$ cat src/rtl/oszto_pkg.sv
// oszto_pkg
// Shared definitions for the restoring divider: FSM state encoding and the
// width helper for the CALC bit counter.
package oszto_pkg;

  typedef enum logic [2:0] {
    IDLE = 3'd0,
    PREP = 3'd1,
    CALC = 3'd2,
    FIX  = 3'd3,
    KESZ = 3'd4
  } state_t;

  // Counter must hold BITS-1; never narrower than one bit.
  function automatic int cnt_width(input int bits);
    return (bits < 2) ? 1 : $clog2(bits);
  endfunction

endpackage

$ cat src/rtl/oszto_lepes.sv
// oszto_lepes
// One combinational restoring-division step: shift {rem, quo} left by one,
// trial-subtract the divisor, keep or restore, and shift in the quotient bit.
// Ports:
//   i_rem  [BITS-1:0]  partial remainder before the step (always < i_dvsr)
//   i_quo  [BITS-1:0]  quotient shift register before the step
//   i_dvsr [BITS-1:0]  divisor magnitude (non-zero)
//   o_rem  [BITS-1:0]  partial remainder after the step
//   o_quo  [BITS-1:0]  quotient shift register after the step
module oszto_lepes #(
  parameter int BITS = 8
) (
  input  logic [BITS-1:0] i_rem,
  input  logic [BITS-1:0] i_quo,
  input  logic [BITS-1:0] i_dvsr,
  output logic [BITS-1:0] o_rem,
  output logic [BITS-1:0] o_quo
);

  logic [BITS:0] w_shift;
  logic [BITS:0] w_diff;
  logic          w_ok;

  assign w_shift = {i_rem, i_quo[BITS-1]};
  assign w_diff  = w_shift - {1'b0, i_dvsr};

  // If the shifted remainder overflowed into bit BITS it is certainly larger
  // than any BITS-bit divisor; otherwise the top bit of the difference is
  // its sign.
  assign w_ok = w_shift[BITS] | ~w_diff[BITS];

  // On restore the shifted value is below the divisor, so it fits BITS bits.
  assign o_rem = w_ok ? w_diff[BITS-1:0] : w_shift[BITS-1:0];
  assign o_quo = {i_quo[BITS-2:0], w_ok};

endmodule

$ cat src/rtl/oszto_radix2.sv
// oszto_radix2
// Sequential restoring integer divider, one quotient bit per clock, fixed
// latency. Optional two's-complement mode truncating toward zero.
// Ports:
//   clk       clock, rising edge
//   rst       asynchronous active-low reset
//   start     request a division (sampled in IDLE or KESZ)
//   a, b      dividend / divisor, captured on the accepting edge
//   hanyados  quotient (registered)
//   maradek   remainder (registered)
//   hiba      divide-by-zero flag, valid while ready
//   ovf       signed overflow flag (most-negative / -1), valid while ready
//   ready     result valid (KESZ)
//   busy      operation in progress (PREP, CALC, FIX)
//
// state | meaning
// IDLE  | waiting for start after reset
// PREP  | take magnitudes, record signs, load shift registers
// CALC  | BITS shift/subtract iterations
// FIX   | apply signs, flag overflow, load result registers
// KESZ  | result valid; start here begins the next division
module oszto_radix2
  import oszto_pkg::*;
#(
  parameter int BITS   = 8,
  parameter int SIGNED = 0
) (
  input  logic            clk,
  input  logic            rst,
  input  logic            start,
  input  logic [BITS-1:0] a,
  input  logic [BITS-1:0] b,
  output logic [BITS-1:0] hanyados,
  output logic [BITS-1:0] maradek,
  output logic            hiba,
  output logic            ovf,
  output logic            ready,
  output logic            busy
);

  localparam int              CW       = cnt_width(BITS);
  localparam logic [CW-1:0]   CNT_LAST = CW'(BITS - 1);
  localparam logic [BITS-1:0] MOST_NEG = {1'b1, {(BITS-1){1'b0}}};
  localparam bit              SGN      = (SIGNED != 0);

  state_t          r_state;
  state_t          w_state_nxt;

  logic [BITS-1:0] r_a;
  logic [BITS-1:0] r_b;
  logic [BITS-1:0] r_rem;
  logic [BITS-1:0] r_q;
  logic [BITS-1:0] r_dvsr;
  logic [CW-1:0]   r_cnt;
  logic            r_neg_q;
  logic            r_neg_r;
  logic [BITS-1:0] r_hanyados;
  logic [BITS-1:0] r_maradek;
  logic            r_hiba;
  logic            r_ovf;

  logic            w_b_zero;
  logic [BITS-1:0] w_mag_a;
  logic [BITS-1:0] w_mag_b;
  logic [BITS-1:0] w_step_rem;
  logic [BITS-1:0] w_step_quo;
  logic            w_ovf;

  assign w_b_zero = (b == '0);

  // In signed mode the most negative value negates to itself, which read as
  // unsigned is exactly 2^(BITS-1), the magnitude we want.
  assign w_mag_a = (SGN && r_a[BITS-1]) ? (~r_a + 1'b1) : r_a;
  assign w_mag_b = (SGN && r_b[BITS-1]) ? (~r_b + 1'b1) : r_b;

  assign w_ovf = SGN && (r_a == MOST_NEG) && (r_b == '1);

  oszto_lepes #(
    .BITS (BITS)
  ) u_lepes (
    .i_rem  (r_rem),
    .i_quo  (r_q),
    .i_dvsr (r_dvsr),
    .o_rem  (w_step_rem),
    .o_quo  (w_step_quo)
  );

  always_ff @(posedge clk or negedge rst) begin
    if (!rst) begin
      r_state <= IDLE;
    end else begin
      r_state <= w_state_nxt;
    end
  end

  always_comb begin
    w_state_nxt = r_state;
    case (r_state)
      IDLE, KESZ: begin
        if (start) begin
          w_state_nxt = w_b_zero ? KESZ : PREP;
        end
      end
      PREP: w_state_nxt = CALC;
      CALC: begin
        if (r_cnt == '0) begin
          w_state_nxt = FIX;
        end
      end
      FIX:     w_state_nxt = KESZ;
      default: w_state_nxt = IDLE;
    endcase
  end

  always_ff @(posedge clk or negedge rst) begin
    if (!rst) begin
      r_a        <= '0;
      r_b        <= '0;
      r_rem      <= '0;
      r_q        <= '0;
      r_dvsr     <= '0;
      r_cnt      <= '0;
      r_neg_q    <= 1'b0;
      r_neg_r    <= 1'b0;
      r_hanyados <= '0;
      r_maradek  <= '0;
      r_hiba     <= 1'b0;
      r_ovf      <= 1'b0;
    end else begin
      case (r_state)
        IDLE, KESZ: begin
          if (start) begin
            if (w_b_zero) begin
              r_hanyados <= '1;
              r_maradek  <= a;
              r_hiba     <= 1'b1;
              r_ovf      <= 1'b0;
            end else begin
              r_a    <= a;
              r_b    <= b;
              r_hiba <= 1'b0;
              r_ovf  <= 1'b0;
            end
          end
        end
        PREP: begin
          r_neg_r <= SGN && r_a[BITS-1];
          r_neg_q <= SGN && (r_a[BITS-1] ^ r_b[BITS-1]);
          r_dvsr  <= w_mag_b;
          r_q     <= w_mag_a;
          r_rem   <= '0;
          r_cnt   <= CNT_LAST;
        end
        CALC: begin
          r_rem <= w_step_rem;
          r_q   <= w_step_quo;
          if (r_cnt != '0) begin
            r_cnt <= r_cnt - 1'b1;
          end
        end
        FIX: begin
          // Overflow case needs no special handling: |MIN|/1 = 2^(BITS-1)
          // with a positive quotient sign already reads as MIN, remainder 0.
          r_hanyados <= r_neg_q ? (~r_q + 1'b1) : r_q;
          r_maradek  <= r_neg_r ? (~r_rem + 1'b1) : r_rem;
          r_ovf      <= w_ovf;
        end
        default: begin
        end
      endcase
    end
  end

  assign hanyados = r_hanyados;
  assign maradek  = r_maradek;
  assign hiba     = r_hiba;
  assign ovf      = r_ovf;
  assign ready    = (r_state == KESZ);
  assign busy     = (r_state == PREP) || (r_state == CALC) || (r_state == FIX);

endmodule

$ cat config.mk
export PLATFORM = ihp-sg13g2
export DESIGN_NAME = oszto_radix2
export DESIGN_NICKNAME = d
export VERILOG_FILES = /design/src/rtl/oszto_pkg.sv /design/src/rtl/oszto_lepes.sv /design/src/rtl/oszto_radix2.sv
export SDC_FILE = /design/constraint.sdc
export NUM_CORES = 1
export LEC_CHECK = 0
export BUFFER_PORTS_ARGS = -buffer_cell sg13g2_buf_2
export CORE_UTILIZATION = 40
export DETAILED_ROUTE_END_ITERATION = 10
export SYNTH_ARGS = -nofsm -noshare
export SYNTH_HDL_FRONTEND = slang
export SYNTH_HIERARCHICAL = 1
export SYNTH_SLANG_ARGS = --single-unit
$ cat constraint.sdc
create_clock -name clk -period 2 [get_ports clk]
set_input_delay 0.4 -clock clk [delete_from_list [all_inputs] [get_ports clk]]
set_output_delay 0.4 -clock clk [all_outputs]
set_load 0.1 [all_outputs]
* Word-level counts from Yosys, hierarchy flattened
Index checks and enable logic that the tools add are counted.
** Cells by class
- Add/sub/neg operators :: 2
- Eq/ne operators :: 8
- Multiplexer cells :: 18
- Bitwise logic cells :: 3
- Reduce and logical (&&, ||, !) cells :: 15
** Operator list (count)
- $pmux 8 s2 :: 4
- $mux 8 :: 5
- $mux 3 :: 4
- $pmux 3 s4 :: 1
- $sub 9x8->9 :: 1
- $logic_not 8->1 :: 1
- $ne 2x2->1 const B :: 4
- $reduce_and 2->1 :: 4
- $eq 3x2->1 const B :: 2
- $logic_not 3->1 :: 2
- $pmux 3 s2 :: 1
- $reduce_and 3->1 :: 2
- $reduce_bool 2->1 :: 2
- $eq 3x1->1 const B :: 1
- $eq 3x3->1 const B :: 1
- $reduce_bool 3->1 :: 1
- $sub 3x1->3 const B :: 1
- $logic_or 1x1->1 :: 2
- $mux 1 :: 2
- $not 1->1 :: 2
- $pmux 1 s2 :: 1
- $reduce_or 2->1 :: 1
- $or 1x1->1 :: 1
** Word-level totals
- Bits in registers :: 64
- Bits of input ports :: 19
- Output and inout bits :: 20
- Logic and storage cells :: 57

* Depth between registers and ports, before layout
Gate-level depths: netlist of run 1.
- Word-level depth :: 5
- Gate-level depth with buffers :: 9
- Gate-level depth less buffers :: 9

* Cells and area by module
Netlist of run 1, hierarchy kept.
** By module, submodules not included
- oszto_radix2 :: times used 1, cells an instance 245, area an instance 4900.5 µm², seq. area each 3086.3 µm²
- oszto_lepes :: times used 1, cells an instance 88, area an instance 854.6 µm², seq. area each 0.0 µm²

* Least setup slack after synthesis of run 1
Ideal clock, no wire load.
- Kind :: flip-flop to flip-flop
- Start :: reg r_q[7]
- End :: reg r_rem[6]
- Setup time :: 128 ps
- Data arrival time :: 1285 ps
- Data required time :: 1872 ps
- Setup slack :: 587 ps
- Stages on the path, launching flop included :: 10
- Buffers on the path :: 0
- Clock period less this slack :: 1413 ps
- Cells stage by stage :: dfrbpq_1 nand2b_2 a221oi_1 or4_1 nand4_1 and3_1 or3_1 o21ai_1 nand2_1 o21ai_1
** On the way
- Word-level cells in the longest chain between the ends :: 5
** RTL lines
- start, declared :: RTL line oszto_radix2.sv:52 : logic [BITS-1:0] r_q;
- start signal, assigned :: RTL line oszto_radix2.sv:150 : r_q <= w_mag_a;
- start signal, assigned :: RTL line oszto_radix2.sv:156 : r_q <= w_step_quo;
- $sub 9x8->9 * :: RTL line oszto_lepes.sv:25 : assign w_diff = w_shift - {1'b0, i_dvsr};
- $not 1->1 :: RTL line oszto_lepes.sv:30 : assign w_ok = w_shift[BITS] | ~w_diff[BITS];
- $or 1x1->1 :: RTL line oszto_lepes.sv:30
- $mux 8 * :: RTL line oszto_lepes.sv:33 : assign o_rem = w_ok ? w_diff[BITS-1:0] : w_shift[BITS-1:0];
- via w_step_rem[6] :: RTL line oszto_radix2.sv:65 : logic [BITS-1:0] w_step_rem;
- $pmux 8 s2 * :: RTL line oszto_radix2.sv:130 : case (r_state)
- end signal, assigned :: RTL line oszto_radix2.sv:155 : r_rem <= w_step_rem;
- end, declared :: RTL line oszto_radix2.sv:51 : logic [BITS-1:0] r_rem;
The timed path passes the listed nets; every way through them passes the cells marked *.
A chain may end at the register's enable or synchronous reset.

* Final worst setup path of run 1
- Start :: reg r_q[7]
- End :: reg r_rem[7]
The elaborated chain is that of the path after synthesis.

==> metrics.sh, run 1 <==
DIE_Y_UM=155
CLOCK-ROOT-BUFFER='sg13g2_buf_4'
TRITONCTS='done'
HOLD_VIOL_FINAL=0
SYNTHFLOPTYPE='sg13g2_dfrbpq_1'
GRT_USE_TOTAL_PCT=5.46
SYNTH_TOP_CELL_AREA_SHARE_PCT=53.6
PLACED_CELLS=373
GRT_OVERFLOW_TOTAL=0
DPL-INSTANCE-AREA_UM2=6030
P_LEAK_uW=0.507
CTS-HTREE-LEVELS=4
YOSYS.CELL_TYPES.COUNT=36
DIE_WIDTH_UM=155
MAX-VDD-IR-DROP_V=0.0131
NETLIST_INSTANCES=333
LAYOUT-AREA-OVERHEAD-VS-SYNTH_PCT=11.8
POWER.DENSITY_CELL_AREA_nW_PER_UM2=918
CPPEAKSTAGEDELAY_NS=0.30
STDCELL_AREA_UM2=6430
CRITICAL_PATH.MOST_COMMON_CELL='sg13g2_o21ai_1'
MAXSLEWVIOLCOUNT=0
FIN_WORST_HOLD_SLACK_NS=0.254
WORST-PATH-BUF-INV=0
PLACE.GP.CONGESTION=0.521
SKEW_NS=0.00379
ANTENNADIODECOUNT=0
FINALCOREUTILIZATION_PCT=45.9
FIRST_GLOBAL_VIAS=2476
SYNTH_TOP_CELLS_BY_AREA='sg13g2_dfrbpq_1 54%, sg13g2_mux2_1 8.2%, sg13g2_inv_1 5.2%'
MIN_PERIOD_OVER_PERIOD_PCT=81.4
STARTPOINT_TYPE='register'
MAPPEDNETLISTAREA_UM2=5760
TIMING.CRITICAL_PATH.SLOWEST_STAGE_CELL='sg13g2_a221oi_1'
RSZ0062_AT_GRT='no'
REGAREA_UM2=3090
CTS.REPORTEDPATHS.CLKPINSLEW_NS=0.03
CRITPATHCAPTURETYPE='register'
NUM-FILL-CELLS=832
VIOLATIONS_IN_THE_FINAL_REPORTS='max-fanout violations'
YOSYS_WARNINGS=4
DRV.MAX_CAP_VIOLATION_COUNT=0
TIMING.SLEW.HEADROOM_PCT=87.9
CTS.REPAIR.RESIZED=0
POSTSYNTHNETCOUNT=352
YOSYS.AREA.TOP_TYPE='sg13g2_dfrbpq_1'
STATUS='complete, but fails checks'
MAX_CLOCK_FREQ_MHz=614
GRT_MAX_DEGREE=17
ROUTE.VIAS.TOTAL=2370
DRT-VIAS-PER-INSTANCE=6.06
FLOORPLAN.TAPCELLS=0
FINALSETUPTNS_NS=0
TRITONCTS.NUM_BUFFERS=17
DESIGN.FINAL.NETS=411
DRTITER0DRC=156
WORSTSETUPPATHTYPE='reg -> reg'
INITIAL_CORE_UTIL_PCT=41.1
BUFFERS_INSERTED_DURING_POST_CTS_SETUP_OPTIMIZATION=0
AVGROUTEDWIREPERCELL_UM=22.9
SYNTH_COMMONEST_CELLS='63 x sg13g2_dfrbpq_1, 55 x sg13g2_inv_1, 30 x sg13g2_nor2_1'
WORST_PIN_SLEW_NS=0.303
NUMBER_OF_ANTENNA_VIOLATIONS_AT_THE_FIRST_CHECK_IN_GLOBAL_ROUTING=0
NUMBER_OF_SETUP_VIOLATIONS_IN_THE_FINAL_REPORT=0
ROWS=31
LAYOUT.CELLS.NON_FILLER=391
CP_CELL_SEQUENCE='nand2b_2 > a221oi_1 > or4_1 > nand4_1 > a21oi_1 > o21ai_1 > mux2_1 > nand2_1 > o21ai_1'
SYNTH.FF_LATCH_COUNT=63
TOTAL_WIRELENGTH_OF_THE_DETAILED_ROUTED_DESIGN_MM=8.94
DIE-AREA_UM2=24000
DP_HPWL_MM=7.19
MULTI_INPUT_COMB_AREA_UM2=2150
FP.COREAREA_UM2=14000
CRITPATHREQUIREDTIME_NS=2.19
CP_DATA_ARRIVAL_TIME_NS=1.82
CTSHOLDBUFFERS=0
PATH_MAX_FANOUT=5
CLOCK_SINK_COUNT=63
REGISTER_AREA_SHARE_AFTER_SYNTHESIS_PCT=53.6
FF2FF_SETUP_SLACK_NS=0.37
DRC_ERRORS=0
INSERTION_DELAY_NS=0.33
PORT_BUFFERS=37
GRT_PASS1_WL_MM=14.9
FANOUT_VIOLATIONS=1
CLK_PATH_BUF_DEPTH=2
LAYOUT-DRIVE-GT1-SHARE_PCT=16.4
PIN_COUNT=39
HOLD_CLASS='in -> reg'
DETAIL-ROUTE-ANTENNA-NETS=0
MOST_COMMON_CELL_IN_THE_NETLIST='sg13g2_dfrbpq_1'
DR.PASS1.ITERS=4
FINALCRITICALPERIOD_NS=1.63
SYNTHESIS.AREA_PER_INSTANCE_UM2=17.3
CP_TOP_FAMILY='simple AND/OR/NAND/NOR gates'
-- through the flow --
stage	total power, µW	worst slack [ns]
after detailed placement	5000	0.427
after CTS	5940	0.413
final	5900	0.372
after floorplan	4610	0.587
after global placement	4960	0.480
after global routing	6240	0.236
-- report_power, final --
group / total, µW / internal [µW] / switching, µW
Combinational: 2130 / 753 / 1380
Sequential: 2850 / 2550 / 297
Clock: 930 / 602 / 328
Total: 5900 / 3900 / 2000
-- logic make-up after synthesis --
group / synth area share (%)
AND/OR/NAND/NOR: 14.5
XOR/XNOR: 2.27
other: 0.126
flip-flops: 53.6
AO/OA/AOI/OAI: 12.3
buffers and inverters: 8.95
multiplexers: 8.20
-- final timing paths --
path | startpoint | endpoint | cells after the start
worst max-delay path | r_q[7] | r_rem[7] | 9
worst min-delay path | a[5] | maradek[5] | 3
worst max register to register | r_q[7] | r_rem[7] | 9
worst min register to register | hanyados[2] | hanyados[2] | 2
max in group asynchronous | rst | r_b[5] | 3
min in group asynchronous | rst | r_cnt[1] | 1
-- tightest hold or removal path: cells and delay by family --
family / cells / cell delay [ns]
buffers and inverters: 2 / 0.09
AOI/OAI and AO/OA: 1 / 0.05
-- metal layers --
layer | up-vias | GRT usage (%) | wire length, µm | share of wire [%]
Metal1 | 1268 | - | - | -
Metal2 | 1065 | 12.5 | 4470 | 50
Metal3 | 37 | 9.60 | 4320 | 48
Metal4 | 0 | 0 | 152 | 1.7
Metal5 | - | 0 | 0 | 0
-- layout by cell type, fill, tap and decap left out, types with 4 or more instances in the layout --
| cell | netlist | routed |
|---|---|---|
| sg13g2_buf_1 | 11 | 22 |
| sg13g2_a21oi_1 | 17 | 17 |
| sg13g2_nor3_1 | 6 | 6 |
| sg13g2_nor2_1 | 30 | 30 |
| sg13g2_dfrbpq_1 | 63 | 63 |
| sg13g2_mux2_1 | 26 | 26 |
| sg13g2_buf_8 | 4 | 16 |
| sg13g2_buf_2 | 3 | 37 |
| sg13g2_nand2b_1 | 4 | 4 |
| sg13g2_a22oi_1 | 5 | 5 |
| sg13g2_a21o_1 | 4 | 4 |
| sg13g2_inv_1 | 55 | 56 |
| sg13g2_o21ai_1 | 27 | 27 |
| sg13g2_a221oi_1 | 14 | 14 |
| sg13g2_xnor2_1 | 8 | 8 |
| sg13g2_nor2b_1 | 5 | 5 |
| sg13g2_nand2_1 | 21 | 21 |
-- state kept, by name (all words and copies together), names as in the netlist --
name	flops
hanyados	8
maradek	8
r_a	8
r_b	8
r_dvsr	8
r_q	8
r_rem	8
r_cnt	3
r_state	3
hiba	1
-- cell type report --
type                            instances  share of cell area, %
Sequential cell                        63                   48.0
Multi-Input combinational cell        195                   33.4
Timing Repair Buffer                   59                   7.70
Clock buffer                           17                   6.09
Inverter                               55                   4.65
Tie cell                                1                  0.113
Clock inverter                          1                 0.0846
No activity file was read; power rests on OpenSTA's default activity.
==> run 2: changes to the inputs <==
==> constraint.sdc (replaced) <==
create_clock -name clk -period 1.4 [get_ports clk]
set_input_delay 0.28 -clock clk [delete_from_list [all_inputs] [get_ports clk]]
set_output_delay 0.28 -clock clk [all_outputs]
set_load 0.1 [all_outputs]
==> metrics.sh, run 2 (synthesis results as in run 1) <==
STATUS='complete, but fails checks'
VIOLATIONS_IN_THE_FINAL_REPORTS='max-fanout violations, negative setup slack'
STDCELL_AREA_UM2=6670  # +3.7%
DIE-AREA_UM2=24000  # unchanged
ROWS=31  # unchanged
PWR-SHARE-CLK_PCT=15.4  # -0.4 points
MOST-COMMON-LAYOUT-CELLS='62 x sg13g2_dfrbpq_1, 56 x sg13g2_inv_1, 50 x sg13g2_buf_2, 35 x sg13g2_buf_1, 29 x sg13g2_nor2_1'
TIMING.SLEW.HEADROOM_PCT=90.8  # +2.9 points
DIE_Y_UM=155  # unchanged
LAYOUT-DRIVE-GT1-SHARE_PCT=19.4  # +3.0 points
DETAIL-ROUTE-ANTENNA-NETS=0  # unchanged
GRT_MAX_DEGREE=17  # unchanged
FLOORPLAN.TAPCELLS=0  # unchanged
DR.PASS1.ITERS=4  # unchanged
DP_HPWL_MM=7.49  # +4.1%
CTSHOLDBUFFERS=0  # unchanged
POWER.DENSITY_CELL_AREA_nW_PER_UM2=1300  # +42%
PIN_COUNT=39  # unchanged
HOLD_VIOL_FINAL=0  # unchanged
POWER.SHARE.SEQUENTIAL_PCT=46.3  # -1.9 points
CTS-HTREE-LEVELS=4  # unchanged
FF2FF_SETUP_SLACK_NS=-0.03  # -0.40 ns
TOTAL_WIRELENGTH_OF_THE_DETAILED_ROUTED_DESIGN_MM=9.55  # +6.8%
LAYOUT-AREA-OVERHEAD-VS-SYNTH_PCT=15.9
GRT_OVERFLOW_TOTAL=0  # unchanged
STARTPOINT_TYPE='register'
MIN_PERIOD_OVER_PERIOD_PCT=102  # +21 points
FIN_WORST_HOLD_SLACK_NS=0.137  # -0.117 ns
CPPEAKSTAGEDELAY_NS=0.23  # -0.07 ns
DRT-VIAS-PER-INSTANCE=5.84  # -3.7%
GRT_USE_TOTAL_PCT=5.78  # +0.32 points
SKEW_NS=0.00258  # -0.00121 ns
DESIGN.FINAL.NETS=438  # +6.6%
INITIAL_CORE_UTIL_PCT=41.1  # unchanged
LAYOUT_COMMONEST_CELL='sg13g2_dfrbpq_1'
CLOCK_SINK_COUNT=63  # unchanged
CLOCK-ROOT-BUFFER='sg13g2_buf_4'
ANTENNADIODECOUNT=0  # unchanged
TIMING.CRITICAL_PATH.SLOWEST_STAGE_CELL='sg13g2_a221oi_1'
INSERTION_DELAY_NS=0.33  # about the same
TRITONCTS='done'
FANOUT_VIOLATIONS=1  # unchanged
NUMBER_OF_ANTENNA_VIOLATIONS_AT_THE_FIRST_CHECK_IN_GLOBAL_ROUTING=0  # unchanged
COMB_POWER_SHARE_PCT=38.3  # +2.2 points
DPL-INSTANCE-AREA_UM2=6230  # +3.2%
LAYOUT_SETUP_WS_NS=-0.0271  # -0.399 ns
P_LEAK_uW=0.496  # -2.2%
DRTITER0DRC=163  # +4.5%
DIE_WIDTH_UM=155  # unchanged
CP_DATA_ARRIVAL_TIME_NS=1.63  # -0.19 ns
AVGROUTEDWIREPERCELL_UM=22.9  # about the same
CLK_PATH_BUF_DEPTH=2  # unchanged
CRITPATHCAPTURETYPE='register'
NUM-FILL-CELLS=825  # -0.84%
CRITPATHREQUIREDTIME_NS=1.60  # -0.59 ns
FIRST_GLOBAL_VIAS=2623  # +5.9%
CP_CELL_SEQUENCE='nand2b_2 > a221oi_1 > or4_1 > and3_2 > o21ai_1 > buf_2 > buf_1 > nand2_2 > xnor2_1 > nand2_1 > o21ai_1'
WORST_PIN_SLEW_NS=0.231  # -0.0716 ns
POWER.SWITCHING_FRACTION_PCT=33.9  # +0.074 points
MAXSLEWVIOLCOUNT=0  # unchanged
INTPOWER_uW=5730  # +47%
TOTAL_SWITCHING_POWER_uW=2940  # +47%
ROUTE.VIAS.TOTAL=2440  # +3.0%
TRITONCTS.NUM_BUFFERS=17  # unchanged
DRC_ERRORS=0  # unchanged
CRITICAL_PATH.MOST_COMMON_CELL='sg13g2_o21ai_1'
FP.COREAREA_UM2=14000  # unchanged
WORSTSETUPPATHTYPE='reg -> reg'
DRV.MAX_CAP_VIOLATION_COUNT=0  # unchanged
HOLD_CLASS='in -> reg'
MAX-VDD-IR-DROP_V=0.0243  # +86%
MAX_CLOCK_FREQ_MHz=701  # +14%
PORT_BUFFERS=37  # unchanged
GRT_PASS1_WL_MM=15.7  # +5.4%
PATH_MAX_FANOUT=6  # +1
CTS.REPORTEDPATHS.CLKPINSLEW_NS=0.03  # about the same
RSZ0062_AT_GRT='yes'
FINALCRITICALPERIOD_NS=1.43  # -0.201 ns
PLACE.GP.CONGESTION=0.518  # -0.48%
NUMBER_OF_SETUP_VIOLATIONS_IN_THE_FINAL_REPORT=4  # +4
## run 2: path summary, 6_finish.rpt
kind                        startpoint     endpoint  cells past startpoint
max reg2reg                     r_q[7]     r_rem[1]                     11
min                               a[2]   maradek[2]                      3
min in group asynchronous          rst         hiba                      1
min reg2reg                hanyados[6]  hanyados[6]                      2
max                             r_q[7]     r_rem[1]                     11
max in group asynchronous          rst    r_dvsr[3]                      3
## run 2: power groups by stage
stage | sequential, µW | combinational, µW | clock (µW)
floorplan | 4770 | 1820 | 0
global placement | 4030 | 3220 | 0
detailed placement | 4050 | 3260 | 0
CTS | 4030 | 3310 | 1360
global route | 4110 | 3630 | 1440
finish | 4020 | 3330 | 1330
## run 2: metal layers
layer / up-vias / global-route usage [%] / wire length (µm)
Metal2: 1075 / 13.5 / 4890
Metal5: - / 0 / 0
Metal3: 34 / 9.96 / 4530
Metal1: 1331 / - / -
Metal4: 0 / 0.0381 / 126
## run 2: final cells by class
| type | instances | area, µm² | area share (%) |
|---|---|---|---|
| Inverter | 55 | 299 | 4.49 |
| Sequential cell | 63 | 3090 | 46.3 |
| Clock buffer | 17 | 392 | 5.88 |
| Multi-Input combinational cell | 195 | 2150 | 32.3 |
| Tie cell | 1 | 7.26 | 0.109 |
| Timing Repair Buffer | 86 | 722 | 10.8 |
| Clock inverter | 1 | 5.44 | 0.0816 |
## run 2: timing repair
item	CTS	global route
endpoints found under the setup margin	3	9
resized for setup	1	4
setup buffers	3	1
pin swaps	1	4
## run 2: critical path: cells and delay by family (launching register included)
family,cells,cell delay [ns]
AND/OR/NAND/NOR,5,0.51
AO/OA/AOI/OAI,3,0.34
buffers and inverters,2,0.20
flip-flops,1,0.17
XOR/XNOR,1,0.08
## run 2: metrics by stage
step | std cells | util (%) | TNS, ns | total power, µW | worst slack, ns
detailed placement | 396 | 44.5 | -0.0838 | 7300 | -0.0476
global placement | 396 | 44.5 | 0 | 7250 | 0.0156
global route | 418 | 47.6 | -0.908 | 9180 | -0.137
finish | 418 | 47.6 | -0.0571 | 8670 | -0.0271
CTS | 417 | 47.5 | -0.00103 | 8700 | -0.00103
floorplan | 333 | - | 0 | 6590 | 0.00790
==> run 3: changes to the inputs <==
--- a/config.mk
+++ b/config.mk
@@ -6,8 +6,11 @@
 export NUM_CORES = 1
 export LEC_CHECK = 0
 export BUFFER_PORTS_ARGS = -buffer_cell sg13g2_buf_2
-export CORE_UTILIZATION = 40
+export CELL_PAD_IN_SITES_DETAIL_PLACEMENT = 1
+export CELL_PAD_IN_SITES_GLOBAL_PLACEMENT = 2
+export CORE_UTILIZATION = 36
 export DETAILED_ROUTE_END_ITERATION = 10
+export PLACE_DENSITY_LB_ADDON = 0.1
 export SYNTH_ARGS = -nofsm -noshare
 export SYNTH_HDL_FRONTEND = slang
 export SYNTH_HIERARCHICAL = 1
==> metrics.sh, run 3 (synthesis results as in run 1) <==
ROUTE.LAYER.METAL2.WL_MM=5.79  # +18%
STARTPOINT_TYPE='register'
GROUTE.LAYER.METAL4.USAGE_PCT=0  # -0.038 points
DIE_WIDTH_UM=161  # +4.2%
DETAIL-ROUTE-ANTENNA-NETS=0  # unchanged
REGAREA_UM2=3090  # unchanged
HOLD_CLASS='in -> reg'
TRITONCTS='done'
NUM-FILL-CELLS=1092  # +32%
VIOLATIONS_IN_THE_FINAL_REPORTS='max-fanout violations'
CLK_PATH_BUF_DEPTH=2  # unchanged
CTS.REPORTEDPATHS.CLKPINSLEW_NS=0.03  # about the same
WORST-PATH-BUF-INV=2  # unchanged
TOTAL_POWER_uW=8900  # +2.6%
AVGROUTEDWIREPERCELL_UM=25.9  # +13%
CRITPATHCAPTURETYPE='register'
FLOORPLAN.TAPCELLS=0  # unchanged
GRT_USE_TOTAL_PCT=6.03  # +0.25 points
MAX-VDD-IR-DROP_V=0.0135  # -44%
BUSIEST_LAYER='Metal2'
FF2FF_SETUP_SLACK_NS=0.009  # +0.04 ns
LAYOUT-AREA-OVERHEAD-VS-SYNTH_PCT=17.6
METAL3_WIRELENGTH_MM=5.12  # +13%
FINALCRITICALPERIOD_NS=1.39  # -0.0357 ns
GRTUSAGEMETAL3_PCT=10.3  # +0.32 points
CTSHOLDBUFFERS=0  # unchanged
WORSTSETUPPATHTYPE='reg -> reg'
STATUS='complete, but fails checks'
CRITPATHREQUIREDTIME_NS=1.60  # about the same
DESIGN.FINAL.NETS=445  # +1.6%
MOST-COMMON-LAYOUT-CELLS='62 x sg13g2_dfrbpq_1, 55 x sg13g2_inv_1, 45 x sg13g2_buf_1, 44 x sg13g2_buf_2, 28 x sg13g2_nor2_1'
MAXSLEWVIOLCOUNT=0  # unchanged
DIE-AREA_UM2=26100  # +8.6%
MAX_CLOCK_FREQ_MHz=719  # +2.6%
DRT-VIAS-PER-INSTANCE=5.86  # +0.33%
DP_HPWL_MM=8.62  # +15%
LAYOUT_COMMONEST_CELL='sg13g2_dfrbpq_1'
ANTENNADIODECOUNT=0  # unchanged
P_LEAK_uW=0.555  # +12%
MIN_PERIOD_OVER_PERIOD_PCT=99.4  # -2.5 points
DRTITER0DRC=76  # -53%
HOLD_VIOL_FINAL=0  # unchanged
FINALCOREUTILIZATION_PCT=43.1  # -4.5 points
ROUTE.VIAS.TOTAL=2489  # +2.0%
FIRST_GLOBAL_VIAS=2777  # +5.9%
NUMBER_OF_SETUP_VIOLATIONS_IN_THE_FINAL_REPORT=0  # -4
CLOCK_SINK_COUNT=63  # unchanged
CLOCK-ROOT-BUFFER='sg13g2_buf_4'
TOTAL_WIRELENGTH_OF_THE_DETAILED_ROUTED_DESIGN_MM=11.0  # +15%
INSERTION_DELAY_NS=0.33  # about the same
PORT_BUFFERS=37  # unchanged
SKEW_NS=0.00548  # +0.00290 ns
FP.COREAREA_UM2=15700  # +12%
GRT_OVERFLOW_TOTAL=0  # unchanged
CP_CELL_SEQUENCE='nand2b_2 > a221oi_1 > or4_1 > nand4_1 > buf_2 > buf_1 > a21oi_2 > nor3_1 > o21ai_1 > nand2_1 > o21ai_1'
CP_DATA_ARRIVAL_TIME_NS=1.59  # -0.04 ns
CP_TOP_FAMILY='simple AND/OR/NAND/NOR gates'
RSZ0062_AT_GRT='yes'
GRT_PASS1_WL_MM=17.7  # +13%
GLOBAL_ROUTE.USAGE.METAL2_PCT=14.2  # +0.76 points
TRITONCTS.NUM_BUFFERS=17  # unchanged
CPPEAKSTAGEDELAY_NS=0.20  # -0.03 ns
TIMING.CRITICAL_PATH.SLOWEST_STAGE_CELL='sg13g2_a221oi_1'
DRV.MAX_CAP_VIOLATION_COUNT=0  # unchanged
DRC_ERRORS=0  # unchanged
GRT_MAX_DEGREE=17  # unchanged
NUMBER_OF_ANTENNA_VIOLATIONS_AT_THE_FIRST_CHECK_IN_GLOBAL_ROUTING=0  # unchanged
ROWS=33  # +6.5%
POWER.DENSITY_CELL_AREA_nW_PER_UM2=1320  # +1.2%
DR.PASS1.ITERS=4  # unchanged
CTS-HTREE-LEVELS=4  # unchanged
TIMING.SLEW.HEADROOM_PCT=90.8  # about the same
PIN_COUNT=39  # unchanged
MULTI_INPUT_COMB_AREA_UM2=2180  # +1.2%
DIE_Y_UM=161  # +4.2%
FANOUT_VIOLATIONS=1  # unchanged
PLACE.GP.CONGESTION=0.483  # -6.8%
PATH_MAX_FANOUT=4  # -2
ROUTE.METAL4.WL_UM=89  # -29%
WORST_PIN_SLEW_NS=0.231  # -0.000116 ns
CRITICAL_PATH.MOST_COMMON_CELL='sg13g2_o21ai_1'
LAYOUT-DRIVE-GT1-SHARE_PCT=20.0  # +0.62 points
INITIAL_CORE_UTIL_PCT=36.7  # -4.4 points
run 3: changes by cell type in the layout (fill, tap and decap cells not counted), sizes merged:
| cell | delta |
|---|---|
| buf | +7 |
run 3: final timing paths:
check | startpoint | cells after the start | endpoint
min in group asynchronous | rst | 1 | hiba
worst max register to register | r_q[7] | 11 | r_rem[6]
worst min-delay path | a[0] | 3 | maradek[0]
worst max-delay path | r_q[7] | 11 | r_rem[6]
max in group asynchronous | rst | 3 | maradek[7]
worst min register to register | hanyados[5] | 2 | hanyados[5]
run 3: worst min-delay path: cells and delay by family:
family | cells | cell delay, ns
AO/OA/AOI/OAI | 1 | 0.06
buffers and inverters | 2 | 0.09
run 3: what timing repair did:
action,CTS,global route
resized for setup,0,13
endpoints found under the setup margin,2,9
pin swaps,1,5
setup buffers,1,3
run 3: stage by stage:
step	area, µm²	TNS [ns]	setup slack [ns]	cells	hold WS [ns]
floorplan	5760	0	0.00790	333	0.277
global placement	6280	0	0.0361	403	0.277
detailed placement	6280	-0.0158	-0.0158	403	0.279
CTS	6690	0	0.0140	422	0.130
global route	6770	-0.777	-0.135	425	0.117
finish	6770	0	0.00857	425	0.140
run 3: layout make-up:
type / instances / share of cell area (%)
Multi-Input combinational cell: 195 / 32.2
Clock buffer: 17 / 5.79
Timing Repair Buffer: 93 / 11.7
Tie cell: 1 / 0.107
Inverter: 55 / 4.45
Clock inverter: 1 / 0.0805
Sequential cell: 63 / 45.6
run 3: power by group:
part	switching, µW	internal [µW]	total, µW
clock	501	861	1360
combinational	2210	1320	3530
sequential	369	3640	4010
total	3080	5820	8900
run 3: layer usage:
metal | share of wire (%) | vias up
Metal1 | - | 1336
Metal5 | 0 | -
Metal2 | 53 | 1133
Metal3 | 47 | 20
Metal4 | 0.81 | 0
